[src/rtl/cpu_io_bridge_pkg.sv]
// cpu_io_bridge_pkg: shared bit indices for the CPU port I/O bridge.
// Command bits are carried on cpu_out2, and status bits are reported on cpu_in1.
// The package holds no logic and has no ports.
package cpu_io_bridge_pkg;

  typedef logic [7:0] byte_t;

  // cpu_out2 bit positions; each toggle of one of these bits is one event
  localparam int CMD_PUSH = 0;
  localparam int CMD_POP  = 1;
  localparam int CMD_CLR  = 2;

  // cpu_in1 bit positions
  localparam int ST_RXNE      = 0;
  localparam int ST_TXF       = 1;
  localparam int ST_TXE       = 2;
  localparam int ST_TXOVF     = 3;
  localparam int ST_RXUDF     = 4;
  localparam int ST_RXCNT_LSB = 5;
  localparam int ST_RXCNT_W   = 3;

endpackage

[src/rtl/cpu_io_bridge_fifo.sv]
// byte_fifo: DEPTH-entry byte FIFO with a registered count. dout shows the head, or 0 when empty.
// Latency: a pushed byte becomes visible on dout the cycle after the push edge. There is no bypass.
// Backpressure: a push is ignored when full unless a pop happens in the same cycle. A pop is ignored when empty.
// Ports: clk, reset (sync, active-low), push/pop strobes, din, dout, full, empty, count.
module byte_fifo
  import cpu_io_bridge_pkg::*;
#(
  parameter int DEPTH = 4,
  parameter int AW    = 2
) (
  input  logic          clk,
  input  logic          reset,
  input  logic          push,
  input  logic          pop,
  input  byte_t         din,
  output byte_t         dout,
  output logic          full,
  output logic          empty,
  output logic [AW:0]   count
);

  byte_t         mem_q [DEPTH];
  logic [AW-1:0] wr_q, wr_d;
  logic [AW-1:0] rd_q, rd_d;
  logic [AW:0]   cnt_q, cnt_d;
  logic          do_push, do_pop;

  assign full  = (cnt_q == (AW+1)'(DEPTH));
  assign empty = (cnt_q == '0);
  assign count = cnt_q;
  assign dout  = empty ? '0 : mem_q[rd_q];

  // A push while full is legal only when the same edge frees the head slot.
  assign do_pop  = pop && !empty;
  assign do_push = push && (!full || do_pop);

  always_comb begin
    wr_d  = wr_q;
    rd_d  = rd_q;
    cnt_d = cnt_q;
    // DEPTH is a power of two, so the pointers wrap naturally.
    if (do_push) wr_d = wr_q + 1'b1;
    if (do_pop)  rd_d = rd_q + 1'b1;
    case ({do_push, do_pop})
      2'b10:   cnt_d = cnt_q + 1'b1;
      2'b01:   cnt_d = cnt_q - 1'b1;
      default: cnt_d = cnt_q;
    endcase
  end

  always_ff @(posedge clk) begin
    if (!reset) begin
      wr_q  <= '0;
      rd_q  <= '0;
      cnt_q <= '0;
    end else begin
      wr_q  <= wr_d;
      rd_q  <= rd_d;
      cnt_q <= cnt_d;
    end
  end

  // The storage array needs no reset. It is never visible while the count is zero.
  always_ff @(posedge clk) begin
    if (do_push) mem_q[wr_q] <= din;
  end

endmodule

[src/rtl/cpu_io_bridge.sv]
// cpu_io_bridge: peripheral end of the CPU port I/O. It turns out1/out2 toggle commands into a TX byte stream,
// and it turns an RX byte stream into in1 status and in2 data.
// Latency: a command toggle acts on the edge after it is driven, and its result is visible one cycle later.
// Backpressure: TX waits for tx_ready. rx_ready drops when RX is full. TX overflow and RX underflow are sticky flags.
// Ports: cpu_out1 (TX byte) and cpu_out2 (cmd toggles) come from the CPU. cpu_in1 (status) and cpu_in2 (RX head) go to the CPU.
//        tx_data/tx_valid/tx_ready and rx_data/rx_valid/rx_ready form the device-side handshakes.
module cpu_io_bridge
  import cpu_io_bridge_pkg::*;
#(
  parameter int DEPTH = 4,
  parameter int AW    = 2
) (
  input  logic       clk,
  input  logic       reset,
  input  logic [7:0] cpu_out1,
  input  logic [7:0] cpu_out2,
  output logic [7:0] cpu_in1,
  output logic [7:0] cpu_in2,
  output logic [7:0] tx_data,
  output logic       tx_valid,
  input  logic       tx_ready,
  input  logic [7:0] rx_data,
  input  logic       rx_valid,
  output logic       rx_ready
);

  logic [2:0]  prev_cmd_q;
  logic        tx_ovf_q, tx_ovf_d;
  logic        rx_udf_q, rx_udf_d;
  logic [2:0]  ev;

  logic        tx_full, tx_empty, tx_pop;
  logic        rx_full, rx_empty, rx_acc;
  logic [AW:0] tx_count_unused;
  logic [AW:0] rx_count;
  logic        unused_cmd_hi;

  // Only the low three command bits carry events. Changes on the upper bits are ignored.
  assign unused_cmd_hi = ^{cpu_out2[7:3], tx_count_unused};
  assign ev = cpu_out2[2:0] ^ prev_cmd_q;

  assign tx_valid = !tx_empty;
  assign tx_pop   = tx_valid && tx_ready;
  assign rx_ready = !rx_full;
  assign rx_acc   = rx_valid && rx_ready;

  byte_fifo #(.DEPTH(DEPTH), .AW(AW)) u_tx_fifo (
    .clk   (clk),
    .reset (reset),
    .push  (ev[CMD_PUSH]),
    .pop   (tx_pop),
    .din   (cpu_out1),
    .dout  (tx_data),
    .full  (tx_full),
    .empty (tx_empty),
    .count (tx_count_unused)
  );

  byte_fifo #(.DEPTH(DEPTH), .AW(AW)) u_rx_fifo (
    .clk   (clk),
    .reset (reset),
    .push  (rx_acc),
    .pop   (ev[CMD_POP]),
    .din   (rx_data),
    .dout  (cpu_in2),
    .full  (rx_full),
    .empty (rx_empty),
    .count (rx_count)
  );

  // If a flag is set and cleared on the same edge, the set wins.
  always_comb begin
    tx_ovf_d = tx_ovf_q;
    rx_udf_d = rx_udf_q;
    if (ev[CMD_CLR]) begin
      tx_ovf_d = 1'b0;
      rx_udf_d = 1'b0;
    end
    if (ev[CMD_PUSH] && tx_full && !tx_pop) tx_ovf_d = 1'b1;
    if (ev[CMD_POP] && rx_empty)            rx_udf_d = 1'b1;
  end

  // prev_cmd tracks cpu_out2 during reset as well. This stops a level held across reset from firing an event on release.
  always_ff @(posedge clk) begin
    prev_cmd_q <= cpu_out2[2:0];
    if (!reset) begin
      tx_ovf_q <= 1'b0;
      rx_udf_q <= 1'b0;
    end else begin
      tx_ovf_q <= tx_ovf_d;
      rx_udf_q <= rx_udf_d;
    end
  end

  always_comb begin
    cpu_in1 = '0;
    cpu_in1[ST_RXNE]  = !rx_empty;
    cpu_in1[ST_TXF]   = tx_full;
    cpu_in1[ST_TXE]   = tx_empty;
    cpu_in1[ST_TXOVF] = tx_ovf_q;
    cpu_in1[ST_RXUDF] = rx_udf_q;
    cpu_in1[ST_RXCNT_LSB +: ST_RXCNT_W] = ST_RXCNT_W'(rx_count);
  end

endmodule

[config.mk]
export PLATFORM = ihp-sg13g2
export DESIGN_NAME = cpu_io_bridge
export DESIGN_NICKNAME = d
export VERILOG_FILES = /design/src/rtl/cpu_io_bridge_pkg.sv /design/src/rtl/cpu_io_bridge_fifo.sv /design/src/rtl/cpu_io_bridge.sv
export SDC_FILE = /design/constraint.sdc
export NUM_CORES = 1
export LEC_CHECK = 0
export BUFFER_PORTS_ARGS = -buffer_cell sg13g2_buf_4
export CAP_MARGIN = 20
export CELL_PAD_IN_SITES_DETAIL_PLACEMENT = 0
export CELL_PAD_IN_SITES_GLOBAL_PLACEMENT = 2
export CORE_UTILIZATION = 46
export DETAILED_ROUTE_END_ITERATION = 10
export GPL_ROUTABILITY_DRIVEN = 0
export GPL_TIMING_DRIVEN = 0
export PLACE_DENSITY = 0.95
export REMOVE_ABC_BUFFERS = 1
export SYNTH_ARGS = -nofsm -noshare
export SYNTH_HDL_FRONTEND = slang
export SYNTH_SLANG_ARGS = --single-unit
[constraint.sdc]
create_clock -name clk -period 1.86 [get_ports clk]
set_clock_uncertainty 0.1 [all_clocks]
set_input_delay 0.465 -clock clk [delete_from_list [all_inputs] [get_ports clk]]
set_output_delay 0.465 -clock clk [all_outputs]
set_load 0.005 [all_outputs]
==> flow_summary.ini, run 1 <==
[final_layout]
final_layout_size_suffix_gt1_frac = 0.1760
multi_input_area_um2 = 2945
final_nets = 487
area.sequential_um2 = 4266
fillers = 815
num_antenna_cells = 0
syn2layout_area_growth_pct = 23.07

[placed_design]
port_buffers = 48
dp_hpwl_um = 8497
pre_cts_ws_ns = -0.1580

[floorplanning]
taps = 0
dieArea_um2 = 26280
die_x_um = 162.1
pin_count = 54
initial_utilization = 0.4703
dieHeight_um = 162.1
row_count = 33
fp.coreArea_um2 = 15810

[clock_tree]
clkLatencyLatePin_ns = 0.34
h-tree-depth = 4
cts_made_buffers = 17
max-clock-path-buffers = 2
clkSlewWorstSetupHoldPaths_ns = 0.04
cts-root-buf = buf_4
ctsHoldBuffers = 0
clock_sinks = 87
cts_tree = built

[drt]
viasPerCell = 5.541
wl_per_cell_um = 24.66
first_pass_iters = 4
num_vias = 2582
drc = 0
antenna_left = 0
finalWirelength_um = 11490
drt_iter0_drc = 102

[worst_setup_path]
arrival_ns = 1.15
path_max_fanout = 8
critPathCaptureType = output port
cp.required_ns = 1.29
crit_type = reg2out
critPathLaunchType = flip-flop
regToRegSetupSlack_ns = 0.20

[sta]
max_clock_freq_ghz = 0.5818
period_needed_ns = 1.719
rsz0062_at_grt = false
layout_worst_path_cycle_share = 0.9242
finalSetupViolCount = 0
finalMaxSlewViolations = 0
tns_ns = 0
worst_slew_pin_slew_ns = 0.5741
fanout_violations = 1
relSlewSlack = 0.7710
finalHoldViolations = 0
final.setup.worst_slack_ns = 0.1411

[logic_synthesis]
yosysWarnings = 1
synth_cell_types = 33
synth-seq-cells = 87
synth_flop_cell = dfrbpq_1
yosysSeqAreaShare = 0.5734
post_synth.cell_area_avg_um2 = 23.90
syn_inst = 311
syn_area_um2 = 7434

[flow_run]
max_cap_violations = 0

[pwr]
irDropWorstVdd_uv = 7715
leakage_nw = 474.3
fin_total_pwr_mw = 5.397
p_per_area_nw_per_um2 = 590.0

[grt]
grt_pass1_wl_um = 18680
grt.total_usage = 0.06351
grt_max_degree = 17
grt_pass1_vias = 2796
antenna_found_initial = 0
overflow = 0

[hold_path]
holdCritPathClass = in2reg

[outcome]
run_status = finished, violations left
violations = max-fanout violations
worst max-delay path, cell delays in order, from the launching register on:
cell      delay, ns
dfrbpq_1       0.21
buf_2          0.14
nor3_2         0.06
inv_2          0.07
buf_4          0.13
and2_1         0.11
buf_4          0.10
registers in the layout (all words and copies together) (netlist names), named ones only:
register         flops
prev_cmd_q           3
rx_udf_q             1
u_tx_fifo.count      3
u_rx_fifo.wr_q       2
tx_ovf_q             1
u_rx_fifo.rd_q       2
u_tx_fifo.mem_q     32
u_tx_fifo.rd_q       2
u_tx_fifo.wr_q       2
u_rx_fifo.count      3
u_rx_fifo.mem_q     32
routing by layer:
layer | up-vias | GRT usage | wire length [um]
Metal5 | - | 0 | 0
Metal4 | 0 | 0 | 26
Metal3 | 13 | 0.09973 | 4937
Metal2 | 1158 | 0.1611 | 6526
Metal1 | 1411 | - | -
per-stage QoR:
stage | hold slack [ns] | instances | util | area [um^2]
after detailed placement | 0.2036 | 437 | 0.5473 | 8651
after global placement | 0.1995 | 426 | 0.5422 | 8571
final | 0.1195 | 466 | 0.5787 | 9148
after CTS | 0.1048 | 464 | 0.5770 | 9121
after floorplan | 0.1899 | 378 | - | 7875
after global routing | 0.08985 | 466 | 0.5787 | 9148
where the power goes:
group / internal, mW / switching, mW
sequential: 3.25 / 0.203
clock: 0.663 / 0.485
combinational: 0.541 / 0.254
total: 4.46 / 0.941
synth_stat cells (all sizes together), types with 3 or more instances:
cell type	instances	area (um^2)
and2	18	163.3
nand2	8	61.69
inv	9	50.80
nand3b	5	63.50
nor4	5	54.43
xor2	3	43.55
buf	19	183.3
nor3	7	85.28
o21ai	7	63.50
nand2b	5	45.36
and4	3	43.55
nor2	24	174.2
mux2	65	1179
xnor2	7	101.6
a21oi	5	50.80
nand3	4	36.29
dfrbpq	87	4262
nor2b	3	27.22
mux4	16	609.6
kinds of logic (layout without fill, tap and decap cells):
logic type	Yosys count	in the layout	share of synthesized area
flops	87	87	0.5734
simple gates	88	88	0.1118
other cells	1	87	0.0009763
xor+xnor	10	10	0.01953
buf+inv	28	97	0.03149
compound gates	16	16	0.02220
mux	81	81	0.2407
cell type report:
class,instances,share of cell area
Clock buffer,17,0.04284
Clock inverter,9,0.005355
Inverter,9,0.005752
Multi-Input combinational cell,195,0.3219
Sequential cell,87,0.4663
Tie cell,87,0.06902
Timing Repair Buffer,62,0.08885
cell usage in the layout, fill, tap and decap left out, drive strengths merged:
| master | count |
|---|---|
| nor4 | 5 |
| a221oi | 2 |
| o21ai | 7 |
| nand2b | 5 |
| tiehi | 87 |
| nand3b | 5 |
| or2 | 1 |
| nor3 | 7 |
| or4 | 2 |
| nor2 | 24 |
| nor2b | 3 |
| a21oi | 5 |
| and2 | 18 |
| and3 | 2 |
| a22oi | 2 |
| xor2 | 3 |
| xnor2 | 7 |
| nand2 | 8 |
| dfrbpq | 87 |
| and4 | 3 |
| inv | 18 |
| nand3 | 4 |
| mux2 | 65 |
| nand4 | 1 |
| mux4 | 16 |
| buf | 79 |
repair_timing:
action                                  CTS  global route
pin swaps                                 1             1
setup buffers                             1             2
resized for setup                         6             5
gates cloned                              0             0
endpoints found under the setup margin   17            15
worst paths after layout:
| check | start | to | cells after the start |
|---|---|---|---|
| min | cpu_out2[0] | prev_cmd_q[0] | 1 |
| max reg2reg | prev_cmd_q[0] | u_tx_fifo.mem_q[3][2] | 5 |
| min reg2reg | tx_ovf_q | tx_ovf_q | 2 |
| max | u_tx_fifo.count[1] | tx_data[6] | 6 |
(Power assumes the default switching activity.)
==> run 2, diff against run 1 <==
==> constraint.sdc (replaced) <==
create_clock -name clk -period 2.01 [get_ports clk]
set_clock_uncertainty 0.1 [all_clocks]
set_input_delay 0.5025 -clock clk [delete_from_list [all_inputs] [get_ports clk]]
set_output_delay 0.5025 -clock clk [all_outputs]
set_load 0.005 [all_outputs]
==> flow_summary.ini, run 2 (synthesis results as in run 1) <==
[outcome]
run_status = finished, violations left
violations = max-fanout violations

[grt]
grt.total_usage = 0.06339
grt_max_degree = 17
grt_pass1_vias = 2786
antenna_found_initial = 0
grt_pass1_wl_um = 18650
overflow = 0

[sta]
rsz0062_at_grt = false
finalSetupViolCount = 0
holdWs_ns = 0.1572
finalHoldViolations = 0
max_clock_freq_ghz = 0.5269
relSlewSlack = 0.7710
fanout_violations = 1
tns_ns = 0
layout_worst_path_cycle_share = 0.9443
period_needed_ns = 1.898
finalMaxSlewViolations = 0
worst_slew_pin_slew_ns = 0.5741

[final_layout]
final_nets = 485
fin_util = 0.5768
num_antenna_cells = 0
final_layout_size_suffix_gt1_frac = 0.1638
reg_top3 = u_rx_fifo.mem_q: 32 flops, u_tx_fifo.mem_q: 32 flops
syn2layout_area_growth_pct = 22.65
layout_common_cells = dfrbpq_1, tiehi, mux2_1

[floorplanning]
taps = 0
fp.coreArea_um2 = 15810
initial_utilization = 0.4703
die_x_um = 162.1
dieHeight_um = 162.1
pin_count = 54
row_count = 33
dieArea_um2 = 26280

[clock_tree]
cts_made_buffers = 17
clkSlewWorstSetupHoldPaths_ns = 0.04
clock_sinks = 87
clkLatencyLatePin_ns = 0.34
cts-root-buf = buf_4
max-clock-path-buffers = 2
h-tree-depth = 4
ctsHoldBuffers = 0
cts_tree = built

[drt]
wl_per_cell_um = 24.74
viasPerCell = 5.541
metal3_length_um = 4922
antenna_left = 0
first_pass_iters = 4
finalWirelength_um = 11480
drt_iter0_drc = 92
metal2_length_um = 6501
drc = 0
dr_wl_metal4_um = 55
highest_layer = Metal4
num_vias = 2571

[worst_setup_path]
path_max_fanout = 8
arrival_ns = 1.30
cp.required_ns = 1.41
critPathLaunchType = flip-flop
crit_type = reg2out
critPathCaptureType = output port
regToRegSetupSlack_ns = 0.36

[flow_run]
max_cap_violations = 0

[placed_design]
dp_hpwl_um = 8497
port_buffers = 48

[pwr]
leakage_nw = 474.6
irDropWorstVdd_uv = 7143
p_per_area_nw_per_um2 = 547.2

[hold_path]
holdCritPathClass = in2reg
-- run 2: area by class of cell --
type,count,area [um^2]
Clock buffer,17,391.9
Clock inverter,9,48.99
Fill cell,820,6690
Inverter,9,52.62
Multi-Input combinational cell,195,2945
Sequential cell,87,4262
Tie cell,87,631.4
Timing Repair Buffer,60,785.6
-- run 2: stage by stage --
| step | worst slack, ns | instances | power [mW] | cell area, um^2 |
|---|---|---|---|---|
| after CTS | 0.02398 | 463 | 5.029 | 9106 |
| after floorplan | 0.3648 | 378 | 3.676 | 7875 |
| after global routing | 0.01291 | 464 | 5.208 | 9117 |
| final | 0.1120 | 464 | 4.989 | 9117 |
| after global placement | -0.04583 | 426 | 3.911 | 8571 |
| after detailed placement | -0.04555 | 437 | 3.955 | 8651 |
-- run 2: per-layer routing --
layer	vias to the layer above	track usage
Metal1	1407	-
Metal2	1147	0.1606
Metal3	17	0.09973
Metal4	0	0
Metal5	-	0
-- run 2: what timing repair did --
action,in CTS,in global routing
endpoints found under the hold margin,0,0
setup endpoints to repair,14,14
setup buffers,0,1
gates resized for setup,2,2
pin swaps,0,1
-- run 2: critical path: stages (launching register included) --
cell and delay [ns]:
dfrbpq_1 0.45, mux4_1 0.33, and2_1 0.10, buf_4 0.08
-- run 2: report_power, final --
part           internal, mW  switching, mW
Sequential             3.01          0.188
Combinational         0.497          0.234
Clock                 0.614          0.448
-- run 2: final timing paths --
kind	from	depth (start not counted)	to
max	flip-flop	3	tx_data[6]
min	cpu_out2[0]	1	prev_cmd_q[0]
max reg2reg	prev_cmd_q[0]	5	u_tx_fifo.mem_q[3][2]
min reg2reg	tx_ovf_q	2	tx_ovf_q
==> run 3, diff against run 2 <==
--- a/config.mk
+++ b/config.mk
@@ -5,15 +5,16 @@
 export SDC_FILE = /design/constraint.sdc
 export NUM_CORES = 1
 export LEC_CHECK = 0
+export ABC_AREA = 1
 export BUFFER_PORTS_ARGS = -buffer_cell sg13g2_buf_4
 export CAP_MARGIN = 20
 export CELL_PAD_IN_SITES_DETAIL_PLACEMENT = 0
 export CELL_PAD_IN_SITES_GLOBAL_PLACEMENT = 2
-export CORE_UTILIZATION = 46
+export CORE_UTILIZATION = 41
 export DETAILED_ROUTE_END_ITERATION = 10
 export GPL_ROUTABILITY_DRIVEN = 0
 export GPL_TIMING_DRIVEN = 0
-export PLACE_DENSITY = 0.95
+export PLACE_DENSITY = 0.94
 export REMOVE_ABC_BUFFERS = 1
 export SYNTH_ARGS = -nofsm -noshare
 export SYNTH_HDL_FRONTEND = slang
==> flow_summary.ini, run 3 <==
[grt]
grt_max_degree = 17
grt_pass1_wl_um = 21740
grt_pass1_vias = 3521
grt.total_usage = 0.06633
antenna_found_initial = 0
overflow = 0

[sta]
worst_slew_pin_slew_ns = 0.2165
finalMaxSlewViolations = 0
layout_worst_path_cycle_share = 0.9569
holdWs_ns = 0.1572
max_clock_freq_ghz = 0.5199
rsz0062_at_grt = false
final.setup.worst_slack_ns = 0.08671
relSlewSlack = 0.9137
finalSetupViolCount = 0
finalHoldViolations = 0
tns_ns = 0
fanout_violations = 1
period_needed_ns = 1.923

[floorplanning]
fp.coreArea_um2 = 17910
initial_utilization = 0.4233
row_count = 35
dieArea_um2 = 29230
dieHeight_um = 171.0
die_x_um = 171.0
pin_count = 54
taps = 0

[worst_setup_path]
rr_startpoint = u_rx_fifo.count[0]
r2r_end = u_rx_fifo.mem_q[2][6]
path_max_fanout = 8
critPathCaptureType = output port
crit_type = reg2out
arrival_ns = 1.32
worstRegToRegCells = 8
regToRegSetupSlack_ns = 0.46
worstPathCellList = inv_1, buf_1, buf_2, nand3_1, a21oi_1, buf_4
critPathMaxStageDelay_ns = 0.21
cp_slowest_cell = buf_1
critPathLaunchType = flip-flop
cp.required_ns = 1.41

[logic_synthesis]
yosysWarnings = 1
synthTopCellsByCount = o21ai_1, nand2_1, dfrbpq_1, inv_1, a21oi_1
post_synth.cell_area_avg_um2 = 15.76
syn_inst = 481
synth_cell_types = 23
synth-seq-cells = 87
synth_top_area_cell = dfrbpq_1
netlist.area_leader.share = 0.5622
yosysSeqAreaShare = 0.5622
synth_flop_cell = dfrbpq_1
synth_area_leaders = dfrbpq_1, o21ai_1, nand2_1
yosysMostFrequentCell = o21ai_1
syn_area_um2 = 7581

[final_layout]
layout_common_cells = o21ai_1, nand2_1, dfrbpq_1, tiehi, inv_1
final_layout_size_suffix_gt1_frac = 0.1391
final_nets = 668
syn2layout_area_growth_pct = 22.93
num_antenna_cells = 0
fillers = 1041
multi_input_area_um2 = 2654
reg_top3 = u_rx_fifo.mem_q: 32 flops, u_tx_fifo.mem_q: 32 flops
area.sequential_um2 = 4262
final_common_cell = o21ai_1

[clock_tree]
clock_sinks = 87
clkLatencyLatePin_ns = 0.34
max-clock-path-buffers = 2
h-tree-depth = 4
cts-root-buf = buf_4
cts_tree = built
cts_setup_buffers = 0
cts_made_buffers = 17
ctsHoldBuffers = 0
clkSlewWorstSetupHoldPaths_ns = 0.04
post_cts_resized = 5

[hold_path]
holdCritPathClass = in2reg
whs_path_depth = 1
hold-path-endpoint = prev_cmd_q[0]
holdCritStartpoint = cpu_out2[0]

[placed_design]
pre_cts_ws_ns = 0.06509
dp_hpwl_um = 10320
port_buffers = 48

[drt]
wl_per_cell_um = 20.89
first_pass_iters = 4
viasPerCell = 5.210
finalWirelength_um = 13520
drt_iter0_drc = 127
antenna_left = 0
num_vias = 3371
drc = 0

[outcome]
run_status = finished, violations left
violations = max-fanout violations

[flow_run]
max_cap_violations = 0

[pwr]
irDropWorstVdd_uv = 21670
leakage_nw = 582.6
p_per_area_nw_per_um2 = 531.1
[run 3: changes by cell type after synthesis, moves of 14 or more]
cell     previous run  this run
nand3_1             4        18
o21ai_1             7        90
a21oi_1             4        39
nand2_1             7        88
mux4_1             16         0
mux2_1             65         2
and2_1             18         0
inv_1               8        61
[run 3: worst max path at each step]
stage                                  start                    end  slack, ns
final                              flip-flop             cpu_in2[1]       0.09
after global routing      u_rx_fifo.count[0]             cpu_in2[1]     0.0006
after CTS                          flip-flop             cpu_in2[1]       0.01
after detailed placement         cpu_out2[0]  u_tx_fifo.mem_q[3][2]       0.07
after global placement           cpu_out2[0]  u_tx_fifo.mem_q[0][3]       0.09
after floorplan                  cpu_out2[0]  u_tx_fifo.mem_q[2][0]       0.49
[run 3: cells by family after synthesis]
| kind of cell | after synthesis | share of synthesized area |
|---|---|---|
| simple gates | 161 | 0.1719 |
| mux | 2 | 0.004787 |
| other cells | 1 | 0.0009574 |
| buf+inv | 90 | 0.08664 |
| compound gates | 137 | 0.1678 |
| flops | 87 | 0.5622 |
| xor+xnor | 3 | 0.005744 |
[run 3: per-layer routing]
| metal | GRT usage | part of all wire | wire length (um) |
|---|---|---|---|
| Metal5 | 0 | 0 | 0 |
| Metal4 | 0.0006250 | 0.0091 | 123 |
| Metal3 | 0.1121 | 0.46 | 6218 |
| Metal2 | 0.1569 | 0.53 | 7174 |
[run 3: layout make-up]
cell class / instances / share of cell area
inverters: 63 / 0.03738
clock buffers: 17 / 0.04206
repair buffers: 81 / 0.1053
flip-flops and latches: 87 / 0.4574
tie cells: 87 / 0.06776
clock inverters: 9 / 0.005257
multi-input cells: 303 / 0.2849
[run 3: report_power, final]
group	internal, mW	switching (mW)
combinational	0.370	0.438
sequential	2.95	0.127
clock	0.614	0.450
[run 3: stage by stage]
step           utilization  cell area [um^2]  std cells  power (mW)
2_1_floorplan            -              7894        540       3.543
3_3_place_gp        0.4797              8591        588       3.830
3_5_place_dp        0.4931              8831        621       3.897
4_1_cts             0.5184              9284        647       4.980
5_1_grt             0.5204              9319        647       5.192
6_report            0.5204              9319        647       4.949
[run 3: critical path, delay by kind of cell, from the launching register on]
kind | cells | cell delay [ns]
AO/OA/AOI/OAI | 1 | 0.12
AND/OR/NAND/NOR | 1 | 0.11
buffers and inverters | 4 | 0.59
flip-flops | 1 | 0.17
